===== src/rtl/spi_pkg.sv =====
// Shared types and mode constants for the SPI slave core.
package spi_pkg;

  typedef enum logic {
    IDLE   = 1'b0,
    ACTIVE = 1'b1
  } spi_state_e;

  localparam int CPOL_IDLE_LOW  = 0;
  localparam int CPOL_IDLE_HIGH = 1;
  localparam int CPHA_LEADING   = 0;
  localparam int CPHA_TRAILING  = 1;

endpackage


===== src/rtl/spi_sync.sv =====
// Multi-flop synchroniser for one asynchronous input, resetting to the line's idle level.
module spi_sync #(
  parameter int   SYNC_STAGES = 2,
  parameter logic RST_VAL     = 1'b0
) (
  input  logic clk,
  input  logic rst_n,
  input  logic d,
  output logic q
);

  logic [SYNC_STAGES-1:0] sync_r;

  // Shift chain; the reset value matches the idle level so release makes no edge.
  always_ff @(posedge clk or negedge rst_n) begin
    if (!rst_n) begin
      sync_r <= {SYNC_STAGES{RST_VAL}};
    end else begin
      sync_r <= {sync_r[SYNC_STAGES-2:0], d};
    end
  end

  assign q = sync_r[SYNC_STAGES-1];

endmodule


===== src/rtl/spi_slave_core.sv =====
// SPI slave: synchronised sclk/cs_n/mosi, oversampled edge decode, word-level rx/tx handshakes.
module spi_slave_core
  import spi_pkg::*;
#(
  parameter int DATA_W      = 8,
  parameter int CPOL        = 0,
  parameter int CPHA        = 0,
  parameter int SYNC_STAGES = 2
) (
  input  logic              clk,
  input  logic              rst_n,
  input  logic              sclk,
  input  logic              cs_n,
  input  logic              mosi,
  output logic              miso,
  output logic              miso_oe,
  output logic [DATA_W-1:0] rx_data,
  output logic              rx_valid,
  input  logic [DATA_W-1:0] tx_data,
  output logic              tx_load,
  output logic              frame_start,
  output logic              frame_end,
  output logic [7:0]        word_cnt
);

  localparam int   BC_W      = $clog2(DATA_W);
  localparam logic SCLK_IDLE = (CPOL == CPOL_IDLE_HIGH);

  logic              sclk_s, cs_n_s, mosi_s;
  logic              sclk_d_r, cs_n_d_r;
  spi_state_e        state_r, state_nxt_s;
  logic [BC_W-1:0]   bit_cnt_r;
  logic [DATA_W-1:0] txsr_r;
  logic [DATA_W-2:0] rxsr_r;
  logic              miso_r, miso_oe_r, rx_valid_r, tx_load_r;
  logic              frame_start_r, frame_end_r;
  logic [DATA_W-1:0] rx_data_r;
  logic [7:0]        word_cnt_r;

  logic              sclk_rise_s, sclk_fall_s, lead_s, trail_s;
  logic              sample_s, shift_s, cs_fall_s, cs_rise_s, word_done_s;
  logic [BC_W-1:0]   tx_idx_s;
  logic [DATA_W-1:0] rx_word_s;

  spi_sync #(.SYNC_STAGES(SYNC_STAGES), .RST_VAL(SCLK_IDLE)) u_sync_sclk (
    .clk(clk), .rst_n(rst_n), .d(sclk), .q(sclk_s)
  );
  spi_sync #(.SYNC_STAGES(SYNC_STAGES), .RST_VAL(1'b1)) u_sync_cs_n (
    .clk(clk), .rst_n(rst_n), .d(cs_n), .q(cs_n_s)
  );
  spi_sync #(.SYNC_STAGES(SYNC_STAGES), .RST_VAL(1'b0)) u_sync_mosi (
    .clk(clk), .rst_n(rst_n), .d(mosi), .q(mosi_s)
  );

  // Edge decode on the synchronised lines, mapped onto sample/shift by mode.
  always_comb begin
    sclk_rise_s = sclk_s & ~sclk_d_r;
    sclk_fall_s = ~sclk_s & sclk_d_r;
    if (CPOL == CPOL_IDLE_LOW) begin
      lead_s  = sclk_rise_s;
      trail_s = sclk_fall_s;
    end else begin
      lead_s  = sclk_fall_s;
      trail_s = sclk_rise_s;
    end
    if (CPHA == CPHA_LEADING) begin
      sample_s = lead_s;
      shift_s  = trail_s;
    end else begin
      sample_s = trail_s;
      shift_s  = lead_s;
    end
    cs_fall_s   = ~cs_n_s & cs_n_d_r;
    cs_rise_s   = cs_n_s & ~cs_n_d_r;
    tx_idx_s    = BC_W'(DATA_W - 1) - bit_cnt_r;
    rx_word_s   = {rxsr_r, mosi_s};
    word_done_s = (bit_cnt_r == BC_W'(DATA_W - 1));
  end

  // Frame state transitions.
  always_comb begin
    state_nxt_s = state_r;
    case (state_r)
      IDLE: begin
        if (cs_fall_s) state_nxt_s = ACTIVE;
        else           state_nxt_s = IDLE;
      end
      ACTIVE: begin
        if (cs_rise_s) state_nxt_s = IDLE;
        else           state_nxt_s = ACTIVE;
      end
      default: state_nxt_s = IDLE;
    endcase
  end

  // Datapath and registered outputs; cs_n deassertion outranks a coincident sclk edge.
  always_ff @(posedge clk or negedge rst_n) begin
    if (!rst_n) begin
      sclk_d_r      <= SCLK_IDLE;
      cs_n_d_r      <= 1'b1;
      state_r       <= IDLE;
      bit_cnt_r     <= {BC_W{1'b0}};
      txsr_r        <= {DATA_W{1'b0}};
      rxsr_r        <= {(DATA_W-1){1'b0}};
      miso_r        <= 1'b0;
      miso_oe_r     <= 1'b0;
      rx_data_r     <= {DATA_W{1'b0}};
      rx_valid_r    <= 1'b0;
      tx_load_r     <= 1'b0;
      frame_start_r <= 1'b0;
      frame_end_r   <= 1'b0;
      word_cnt_r    <= 8'd0;
    end else begin
      sclk_d_r      <= sclk_s;
      cs_n_d_r      <= cs_n_s;
      state_r       <= state_nxt_s;
      miso_oe_r     <= (state_nxt_s == ACTIVE);
      rx_valid_r    <= 1'b0;
      tx_load_r     <= 1'b0;
      frame_start_r <= 1'b0;
      frame_end_r   <= 1'b0;
      case (state_r)
        IDLE: begin
          if (cs_fall_s) begin
            frame_start_r <= 1'b1;
            tx_load_r     <= 1'b1;
            txsr_r        <= tx_data;
            bit_cnt_r     <= {BC_W{1'b0}};
            rxsr_r        <= {(DATA_W-1){1'b0}};
            word_cnt_r    <= 8'd0;
            if (CPHA == CPHA_LEADING) miso_r <= tx_data[DATA_W-1];
          end
        end
        ACTIVE: begin
          if (cs_rise_s) begin
            frame_end_r <= 1'b1;
            bit_cnt_r   <= {BC_W{1'b0}};
            rxsr_r      <= {(DATA_W-1){1'b0}};
            miso_r      <= 1'b0;
          end else if (sample_s) begin
            rxsr_r <= rx_word_s[DATA_W-2:0];
            if (word_done_s) begin
              rx_data_r  <= rx_word_s;
              rx_valid_r <= 1'b1;
              bit_cnt_r  <= {BC_W{1'b0}};
              tx_load_r  <= 1'b1;
              txsr_r     <= tx_data;
              if (word_cnt_r != 8'hFF) word_cnt_r <= word_cnt_r + 8'd1;
            end else begin
              bit_cnt_r <= bit_cnt_r + BC_W'(1);
            end
          end else if (shift_s) begin
            miso_r <= txsr_r[tx_idx_s];
          end
        end
        default: bit_cnt_r <= {BC_W{1'b0}};
      endcase
    end
  end

  assign miso        = miso_r;
  assign miso_oe     = miso_oe_r;
  assign rx_data     = rx_data_r;
  assign rx_valid    = rx_valid_r;
  assign tx_load     = tx_load_r;
  assign frame_start = frame_start_r;
  assign frame_end   = frame_end_r;
  assign word_cnt    = word_cnt_r;

endmodule


===== config.mk =====
export PLATFORM = ihp-sg13g2
export DESIGN_NAME = spi_slave_core
export DESIGN_NICKNAME = d
export VERILOG_FILES = /design/src/rtl/spi_pkg.sv /design/src/rtl/spi_sync.sv /design/src/rtl/spi_slave_core.sv
export SDC_FILE = /design/constraint.sdc
export NUM_CORES = 1
export LEC_CHECK = 0
export ABC_CLOCK_PERIOD_IN_PS = 3100
export BUFFER_PORTS_ARGS = -buffer_cell sg13g2_buf_2
export CORE_ASPECT_RATIO = 1.75
export CORE_MARGIN = 22
export CORE_UTILIZATION = 39
export CTS_CLUSTER_DIAMETER = 120
export DETAILED_ROUTE_END_ITERATION = 8
export HOLD_SLACK_MARGIN = 0.08
export PLACE_DENSITY = 0.6
export SLEW_MARGIN = 5
export SYNTH_ARGS = -nofsm -noshare
export SYNTH_HDL_FRONTEND = slang
export SYNTH_SLANG_ARGS = --single-unit

===== constraint.sdc =====
create_clock -name clk -period 3.1 [get_ports clk]
set_input_delay 0.62 -clock clk [delete_from_list [all_inputs] [get_ports clk]]
set_output_delay 0.62 -clock clk [all_outputs]
set_load 0.005 [all_outputs]

==> results.json, run 1 <==
{
  "drt_iter0_markers": 108,
  "critical-path-top-delay-family": "buffers and inverters",
  "status": "finished clean",
  "gp_congestion": 0.5042,
  "setup_viol": 0,
  "min_path_cells": 0,
  "syn_to_final_growth_pct": 12.59,
  "synth_nets": 188,
  "io_buffers": 34,
  "rr_endpoint": "txsr_r[0]",
  "critPathRequiredTime_ps": 2480,
  "ir_drop_mv": 5.890,
  "wl_per_cell_microns": 25.54,
  "ys_seq_elements": 48,
  "initial_utilization": 0.4042,
  "ys_types": 27,
  "synth_top_area_share": 0.6350,
  "routed_via_density": 6.066,
  "metal2Wirelength_mm": 3.227,
  "yosysSeqAreaShare": 0.6350,
  "grt_first_pass_wirelength_mm": 9.496,
  "maxSlewHeadroom": 0.9054,
  "clk_latency_ps": 230,
  "num_vias": 1371,
  "synth_cells": 175,
  "die-width_microns": 117.7,
  "overflow": 0,
  "drive_gt1_frac": 0.2035,
  "slew_viol_final": 0,
  "cts.sinks": 48,
  "critPathSlowestCell": "dfrbpq_1",
  "drv_cap": 0,
  "fp.dieArea_sq_um": 20340,
  "yosysTopAreaCell": "dfrbpq_1",
  "routed_wl_mm": 5.772,
  "antenna_found_initial": 0,
  "cp_max_fo": 7,
  "power_density_nw_per_um2": 310.0,
  "min_period_ps": 1369,
  "hold_end": "u_sync_cs_n.sync_r[1]",
  "final_common_cell": "dfrbpq_1",
  "synthesis.area_sq_um": 3703,
  "cts_resized": 0,
  "hold_path_startpoint": "u_sync_cs_n.sync_r[0]",
  "taps": 0,
  "clk_pin_slew_worst_paths_ps": 40,
  "worstSetupPathType": "flip-flop to output pin",
  "hp-class": "flip-flop to flip-flop",
  "cp.depth": 2,
  "htree_levels": 3,
  "coreArea_sq_um": 9161,
  "synth.avg_cell_area_sq_um": 21.16,
  "path_cells": "buf_1 -> buf_2",
  "pin_count": 35,
  "startpoint_type": "flip-flop",
  "clock-root-buffer": "buf_4",
  "grt_setup_unrepaired": "false",
  "finalCritPeriodShare": 0.4418,
  "dieHeight_microns": 172.9,
  "post-route-util": 0.4551,
  "fmax_ghz": 0.7302,
  "setup_tns_ps": 0,
  "worst-path-buf-inv": 2,
  "yosys-top-cells-area": "dfrbpq_1, mux2_1, nand2_1",
  "grtUsageTotal": 0.04313,
  "yosysWarnings": 1,
  "slowest_delay_ps": 240,
  "crit_path_end_kind": "output pin",
  "wl_metal3_mm": 2.514,
  "cts_buffers": 9,
  "layout_common_cells": "dfrbpq_1, buf_2, mux2_1",
  "firstDrtPassIters": 4,
  "leakage_nw": 327.7,
  "cts_hold_buf": 0,
  "grt_max_degree": 9,
  "cts_setup_buffers": 0,
  "grt_pass1_vias": 1454,
  "critPathArrivalTime_ps": 750,
  "r2r_slack_ps": 1780,
  "worst_slew_pin_slew_ps": 237.1,
  "cts_buffer_depth": 2,
  "finalHoldViolCount": 0,
  "ff2ff_path_depth": 6,
  "diodes": 0,
  "num_rows": 33,
  "antenna_left": 0,
  "num-nets-final": 241,
  "dpl.hpwl_mm": 4.426,
  "drv_fanout": 0,
  "dr_wl_metal4_microns": 29,
  "drc": 0,
  "cts_tree": "built",
  "skew_ps": 5.085,
  "rr_startpoint": "bit_cnt_r[2]"
}
[per-stage QoR]
stage               hold WS [ps]  cell area, sq um  power, mW  worst slack [ps]  std cells
CTS                        190.0              4169      1.305              1719        226
global placement           185.5              4039      1.075              1576        217
global route               197.8              4169      1.346              1657        226
finish                     191.3              4169      1.293              1731        226
detailed placement         184.2              4039      1.077              1559        217
floorplan                  183.6              3703      1.033              2016        175
[cells in the mapped netlist (all sizes together)]
| cell type | instances |
|---|---|
| a21o | 3 |
| dfrbpq | 48 |
| or2 | 1 |
| and4 | 2 |
| buf | 7 |
| or4 | 1 |
| nand2 | 16 |
| nand4 | 5 |
| a221oi | 2 |
| nor2b | 4 |
| nor2 | 9 |
| mux2 | 21 |
| nand2b | 2 |
| a21oi | 6 |
| o21ai | 12 |
| and3 | 2 |
| nand3b | 1 |
| nand3 | 6 |
| a22oi | 6 |
| inv | 20 |
| mux4 | 1 |
[flip-flops by register name, indices dropped and copies added (netlist names)]
signal	cells
rx_data	8
txsr_r	8
word_cnt	8
rxsr_r	7
bit_cnt_r	3
u_sync_cs_n.sync_r	2
u_sync_mosi.sync_r	2
u_sync_sclk.sync_r	2
cs_n_d_r	1
frame_end	1
frame_start	1
miso	1
miso_oe	1
rx_valid	1
sclk_d_r	1
tx_load	1
[worst reg2reg max path, stage delays in order, from the launching register on]
cell and delay [ps]:
dfrbpq_1 270, and3_1 160, and4_1 170, buf_1 190, nor2_2 70, buf_1 180
mux2_1 170
[layer usage]
metal / up-vias / share of wire / GRT usage
Metal1: 749 / - / -
Metal2: 612 / 0.56 / 0.1151
Metal3: 10 / 0.44 / 0.06348
Metal4: 0 / 0.0050 / 0
Metal5: - / 0 / 0
[worst max path at each step]
stage	slack (ps)	startpoint	to
2_1_floorplan	2020	word_cnt[0]	word_cnt[0]
3_3_place_gp	1580	rst_n	rx_valid
3_5_place_dp	1560	rst_n	word_cnt[6]
4_1_cts	1720	miso_oe	miso_oe
5_1_grt	1660	bit_cnt_r[2]	txsr_r[4]
6_report	1730	miso_oe	miso_oe
[kinds of logic (layout without fill, tap and decap cells)]
group	after synthesis	in the layout	share of synthesized area
simple gates	49	49	0.1186
flops	48	48	0.6350
compound gates	29	29	0.08030
buf+inv	27	78	0.05292
mux	22	22	0.1132
[cell type report]
class / count / area [sq um]
clock buffers: 9 / 130.6
fillers: 556 / 4991
inverters: 20 / 114.3
multi-input cells: 100 / 1156
flip-flops and latches: 48 / 2351
repair buffers: 49 / 417.3
[power breakdown]
part	internal (mW)	switching, mW	total [mW]
Sequential	0.911	0.0253	0.936
Clock	0.107	0.122	0.229
Combinational	0.0647	0.0627	0.127
(Power assumes the default switching activity.)
==> inputs of run 2 (changes only) <==
--- a/config.mk
+++ b/config.mk
@@ -5,7 +5,8 @@
 export SDC_FILE = /design/constraint.sdc
 export NUM_CORES = 1
 export LEC_CHECK = 0
-export ABC_CLOCK_PERIOD_IN_PS = 3100
+export ABC_AREA = 1
+export ABC_CLOCK_PERIOD_IN_PS = 1400
 export BUFFER_PORTS_ARGS = -buffer_cell sg13g2_buf_2
 export CORE_ASPECT_RATIO = 1.75
 export CORE_MARGIN = 22
==> constraint.sdc (replaced) <==
create_clock -name clk -period 1.4 [get_ports clk]
set_input_delay 0.28 -clock clk [delete_from_list [all_inputs] [get_ports clk]]
set_output_delay 0.28 -clock clk [all_outputs]
set_load 0.005 [all_outputs]
==> results.json, run 2 <==
{
  "status": "finished clean",
  "routed_wl_mm": 6.315,
  "drc": 0,
  "synth.most_common_cell": "nand2_1",
  "min_path_cells": 1,
  "antenna_found_initial": 0,
  "cp_max_fo": 8,
  "power_density_nw_per_um2": 662.2,
  "firstDrtPassIters": 4,
  "initial_utilization": 0.3963,
  "finalHoldViolCount": 0,
  "comb_power_share": 0.081,
  "finalCritPeriodShare": 0.8493,
  "clk_pin_slew_worst_paths_ps": 40,
  "drv_fanout": 0,
  "fill_cells": 586,
  "r2r_slack_ps": 210,
  "clk_latency_ps": 230,
  "cts_resized": 0,
  "io_buffers": 34,
  "coreArea_sq_um": 9500,
  "cts_setup_buffers": 0,
  "ir_drop_mv": 6.978,
  "syn_to_final_growth_pct": 12.19,
  "cts_tree": "built",
  "synth_ff_type": "dfrbpq_1",
  "grt_max_degree": 9,
  "slowest_delay_ps": 270,
  "synthesis.area_sq_um": 3765,
  "hold_path_startpoint": "sclk",
  "crit_top_cell": "inv_1",
  "slew_viol_final": 0,
  "hp-class": "primary input to flip-flop",
  "critPathRequiredTime_ps": 1500,
  "worst_slew_pin_slew_ps": 229.4,
  "path_cells": "inv_1 -> nor2_1 -> inv_1 -> nor2_2 -> buf_1 -> nand2_1 -> o21ai_1",
  "dpl.hpwl_mm": 4.918,
  "p_total_mw": 2.797,
  "routed_via_density": 5.527,
  "htree_levels": 3,
  "place_area_sq_um": 4093,
  "layout_common_cells": "nand2_1, dfrbpq_1, buf_2",
  "seq_power_share": 0.736,
  "dieHeight_microns": 174.0,
  "fin_ws_ps": 210.9,
  "drive_gt1_frac": 0.1941,
  "ys_seq_elements": 48,
  "cts_buffers": 9,
  "worstSetupPathType": "flip-flop to flip-flop",
  "grtUsageTotal": 0.04650,
  "cts.sinks": 48,
  "leakage_nw": 345.7,
  "gp_congestion": 0.4962,
  "rr_endpoint": "rxsr_r[4]",
  "clock-root-buffer": "buf_4",
  "dp_worst_setup_slack_ps": 211.9,
  "startpoint_type": "flip-flop",
  "die-width_microns": 118.3,
  "ys_types": 22,
  "rr_startpoint": "miso_oe",
  "grt_pass1_vias": 1564,
  "num-nets-final": 288,
  "skew_ps": 3.218,
  "yosysWarnings": 1,
  "total_switching_power_mw": 0.4654,
  "yosysSeqAreaShare": 0.6246,
  "hold_end": "u_sync_sclk.sync_r[0]",
  "fp.dieArea_sq_um": 20580,
  "cts_hold_buf": 0,
  "synth.avg_cell_area_sq_um": 17.19,
  "overflow": 0,
  "final_common_cell": "nand2_1",
  "p_clk_frac": 0.183,
  "taps": 0,
  "setup_viol": 0,
  "setup_tns_ps": 0,
  "num_vias": 1509,
  "num_rows": 34,
  "swShare": 0.1664,
  "fmax_ghz": 0.8410,
  "yosys-top-cells-area": "dfrbpq_1, nand2_1, o21ai_1",
  "drv_cap": 0,
  "drt_iter0_markers": 66,
  "wl_per_cell_microns": 23.13,
  "synth_cells": 219,
  "ff2ff_path_depth": 7,
  "synth_nets": 232,
  "p_int_mw": 2.331,
  "antenna_left": 0,
  "critPathArrivalTime_ps": 1290,
  "synth_top_area_share": 0.6246,
  "cts_buffer_depth": 2,
  "diodes": 0,
  "grt_first_pass_wirelength_mm": 10.02,
  "critPathSlowestCell": "dfrbpq_1",
  "maxSlewHeadroom": 0.9085,
  "pin_count": 35,
  "yosysTopAreaCell": "dfrbpq_1",
  "min_period_ps": 1189,
  "stdcell_area_sq_um": 4224,
  "crit_path_end_kind": "flip-flop",
  "grt_setup_unrepaired": "false",
  "synth_common_cells": "nand2_1, dfrbpq_1, inv_1, o21ai_1, nor2_1"
}
run 2: how the worst max path moves through the flow:
stage,startpoint,cells past startpoint,to
final,miso_oe,7,rxsr_r[4]
after global routing,miso_oe,7,rxsr_r[4]
after CTS,miso_oe,7,rxsr_r[4]
after detailed placement,miso_oe,7,rxsr_r[4]
after global placement,miso_oe,7,rxsr_r[4]
after floorplan,word_cnt[0],7,word_cnt[5]
run 2: through the flow:
| stage | utilization | hold WS [ps] | cells |
|---|---|---|---|
| CTS | 0.4446 | 115.9 | 273 |
| global placement | 0.4309 | 183.9 | 264 |
| finish | 0.4446 | 128.6 | 273 |
| global route | 0.4446 | 97.86 | 273 |
| floorplan | - | 183.6 | 219 |
| detailed placement | 0.4309 | 184.5 | 264 |
run 2: kinds of logic (layout without fill, tap and decap cells):
logic type,count (synthesis),in the layout,synth area share
AND/OR/NAND/NOR,98,98,0.2125
flip-flops,48,48,0.6246
buffers and inverters,37,91,0.07325
AO/OA/AOI/OAI,35,35,0.08481
multiplexers,1,1,0.004819
run 2: power by group through the flow:
stage / clock [mW] / sequential [mW] / combinational, mW
2_1_floorplan: 0 / 2.07 / 0.139
3_3_place_gp: 0 / 2.08 / 0.226
3_5_place_dp: 0 / 2.08 / 0.229
4_1_cts: 0.530 / 2.06 / 0.230
5_1_grt: 0.577 / 2.07 / 0.263
6_report: 0.512 / 2.06 / 0.226
run 2: area by class of cell:
type,count,area [sq um],area share
sequential,48,2351,0.5567
multi-input combinational,134,1138,0.2693
timing repair buffer,51,431.8,0.1022
inverter,31,172.4,0.04081
clock buffer,9,130.6,0.03093
run 2: critical path, delay by kind of cell, from the launching register on:
kind	cells	cell delay [ps]
buf+inv	3	430
flops	1	270
simple gates	3	300
compound gates	1	50
run 2: metal layers:
layer | global-route usage | routed length, microns
Metal4 | 0.0006887 | 152
Metal2 | 0.1302 | 3698
Metal3 | 0.06321 | 2464
Metal5 | 0 | 0
==> inputs of run 3 (changes only) <==
--- a/config.mk
+++ b/config.mk
@@ -6,7 +6,7 @@
 export NUM_CORES = 1
 export LEC_CHECK = 0
 export ABC_AREA = 1
-export ABC_CLOCK_PERIOD_IN_PS = 1400
+export ABC_CLOCK_PERIOD_IN_PS = 1200
 export BUFFER_PORTS_ARGS = -buffer_cell sg13g2_buf_2
 export CORE_ASPECT_RATIO = 1.75
 export CORE_MARGIN = 22
==> constraint.sdc (replaced) <==
create_clock -name clk -period 1.2 [get_ports clk]
set_input_delay 0.24 -clock clk [delete_from_list [all_inputs] [get_ports clk]]
set_output_delay 0.24 -clock clk [all_outputs]
set_load 0.005 [all_outputs]
==> results.json, run 3 (synthesized netlist as in run 2, its figures left out) <==
{
  "status": "finished clean",
  "wl_metal3_mm": 2.364,
  "dieHeight_microns": 174.0,
  "coreArea_sq_um": 9500,
  "metal2Wirelength_mm": 3.668,
  "antenna_found_initial": 0,
  "drive_gt1_frac": 0.2063,
  "swShare": 0.1638,
  "power_density_nw_per_um2": 749.1,
  "ir_drop_mv": 10.20,
  "setup_viol": 0,
  "dr_wl_metal4_microns": 82,
  "dpl.hpwl_mm": 4.779,
  "cts_buffers": 9,
  "drv_fanout": 0,
  "comb_power_share": 0.086,
  "pin_count": 35,
  "grt_setup_unrepaired": "false",
  "drt_iter0_markers": 111,
  "cts_tree": "built",
  "skew_ps": 6.337,
  "fin_ws_ps": 119.5,
  "num_vias": 1501,
  "worstSetupPathType": "flip-flop to flip-flop",
  "seq_power_share": 0.733,
  "final_cells": 286,
  "total_switching_power_mw": 0.5359,
  "stdcell_area_sq_um": 4367,
  "p_total_mw": 3.271,
  "cp_max_fo": 6,
  "clock-root-buffer": "buf_4",
  "gp_congestion": 0.5046,
  "diodes": 0,
  "drv_cap": 0,
  "hp-class": "primary input to flip-flop",
  "cts.sinks": 48,
  "place_area_sq_um": 4159,
  "finalCritPeriodShare": 0.9004,
  "grt_pass1_vias": 1551,
  "antenna_left": 0,
  "startpoint_type": "flip-flop",
  "num-nets-final": 301,
  "placed_cells": 269,
  "firstDrtPassIters": 4,
  "routed_via_density": 5.248,
  "grt_max_degree": 9,
  "syn_to_final_growth_pct": 16.00,
  "taps": 0,
  "fmax_ghz": 0.9255,
  "finalHoldViolCount": 0,
  "grt_first_pass_wirelength_mm": 9.662,
  "drc": 0,
  "fp.dieArea_sq_um": 20580,
  "final_common_cell": "nand2_1",
  "critPathRequiredTime_ps": 1330,
  "clk_pin_slew_worst_paths_ps": 50,
  "overflow": 0,
  "slew_viol_final": 0,
  "htree_levels": 3,
  "layout_common_cells": "nand2_1, dfrbpq_1, buf_2",
  "p_int_mw": 2.735,
  "grtUsageTotal": 0.04486,
  "num_rows": 34,
  "p_clk_frac": 0.181,
  "leakage_nw": 335.8,
  "die-width_microns": 118.3,
  "routed_wl_mm": 6.116,
  "clk_latency_ps": 240,
  "dp_worst_setup_slack_ps": 94.47,
  "crit_path_end_kind": "flip-flop",
  "initial_utilization": 0.3963,
  "io_buffers": 34,
  "wl_per_cell_microns": 21.38,
  "setup_tns_ps": 0,
  "min_period_ps": 1081,
  "critPathArrivalTime_ps": 1210,
  "cts_buffer_depth": 2,
  "worst_slew_pin_slew_ps": 216.7,
  "maxSlewHeadroom": 0.9136
}
[run 3: cell count changes in the layout (fill, tap and decap cells not counted), sizes merged]
cell | previous run | this run
dlygate4sd3 | 0 | 2
buf | 60 | 71
[run 3: path summary, 6_finish.rpt]
path                                  startpoint               endpoint  slack [ps]  cells past startpoint
max                                  word_cnt[0]            word_cnt[3]         120                      7
min                                         cs_n  u_sync_cs_n.sync_r[0]         110                      2
max reg2reg                          word_cnt[0]            word_cnt[3]         120                      7
min reg2reg                u_sync_sclk.sync_r[0]  u_sync_sclk.sync_r[1]         200                      0
max in group asynchronous                  rst_n            word_cnt[4]         660                      2
min in group asynchronous                  rst_n             rx_data[5]         250                      1
[run 3: critical path, cell delays in order, from the launching register on]
cell and delay (ps):
dfrbpq_1 240, nand3_1 170, nor3_2 110, nand4_1 130, buf_2 120, buf_1 100
nand3_1 50, nand2_1 50
[run 3: what timing repair did]
item,CTS,global route
endpoints found under the setup margin,0,14
hold buffers,2,0
resized for setup,0,0
hold endpoints to repair,2,0
setup buffers,0,6
[run 3: power by group through the flow]
stage	Combinational [mW]	Clock, mW	Sequential, mW
6_report	0.282	0.592	2.40
3_3_place_gp	0.278	0	2.42
5_1_grt	0.319	0.676	2.41
4_1_cts	0.285	0.620	2.40
2_1_floorplan	0.162	0	2.41
3_5_place_dp	0.280	0	2.43
[run 3: per-layer routing]
metal   global-route usage  vias to the layer above  share of wire
Metal5                   0                        -              0
Metal2              0.1253                      617           0.60
Metal4           0.0006887                        0          0.013
Metal1                   -                      872              -
Metal3             0.06111                       12           0.39
[run 3: through the flow]
| stage | util | hold WS [ps] |
|---|---|---|
| 2_1_floorplan | - | 183.6 |
| 3_3_place_gp | 0.4377 | 184.1 |
| 3_5_place_dp | 0.4377 | 185.9 |
| 4_1_cts | 0.4549 | 98.70 |
| 5_1_grt | 0.4597 | 83.92 |
| 6_report | 0.4597 | 111.6 |
[run 3: layout make-up]
class,instances,area (sq um)
clock buffers,9,130.6
fillers,601,5133
inverters,31,172.4
multi-input cells,134,1138
flip-flops and latches,48,2351
repair buffers,64,575.2
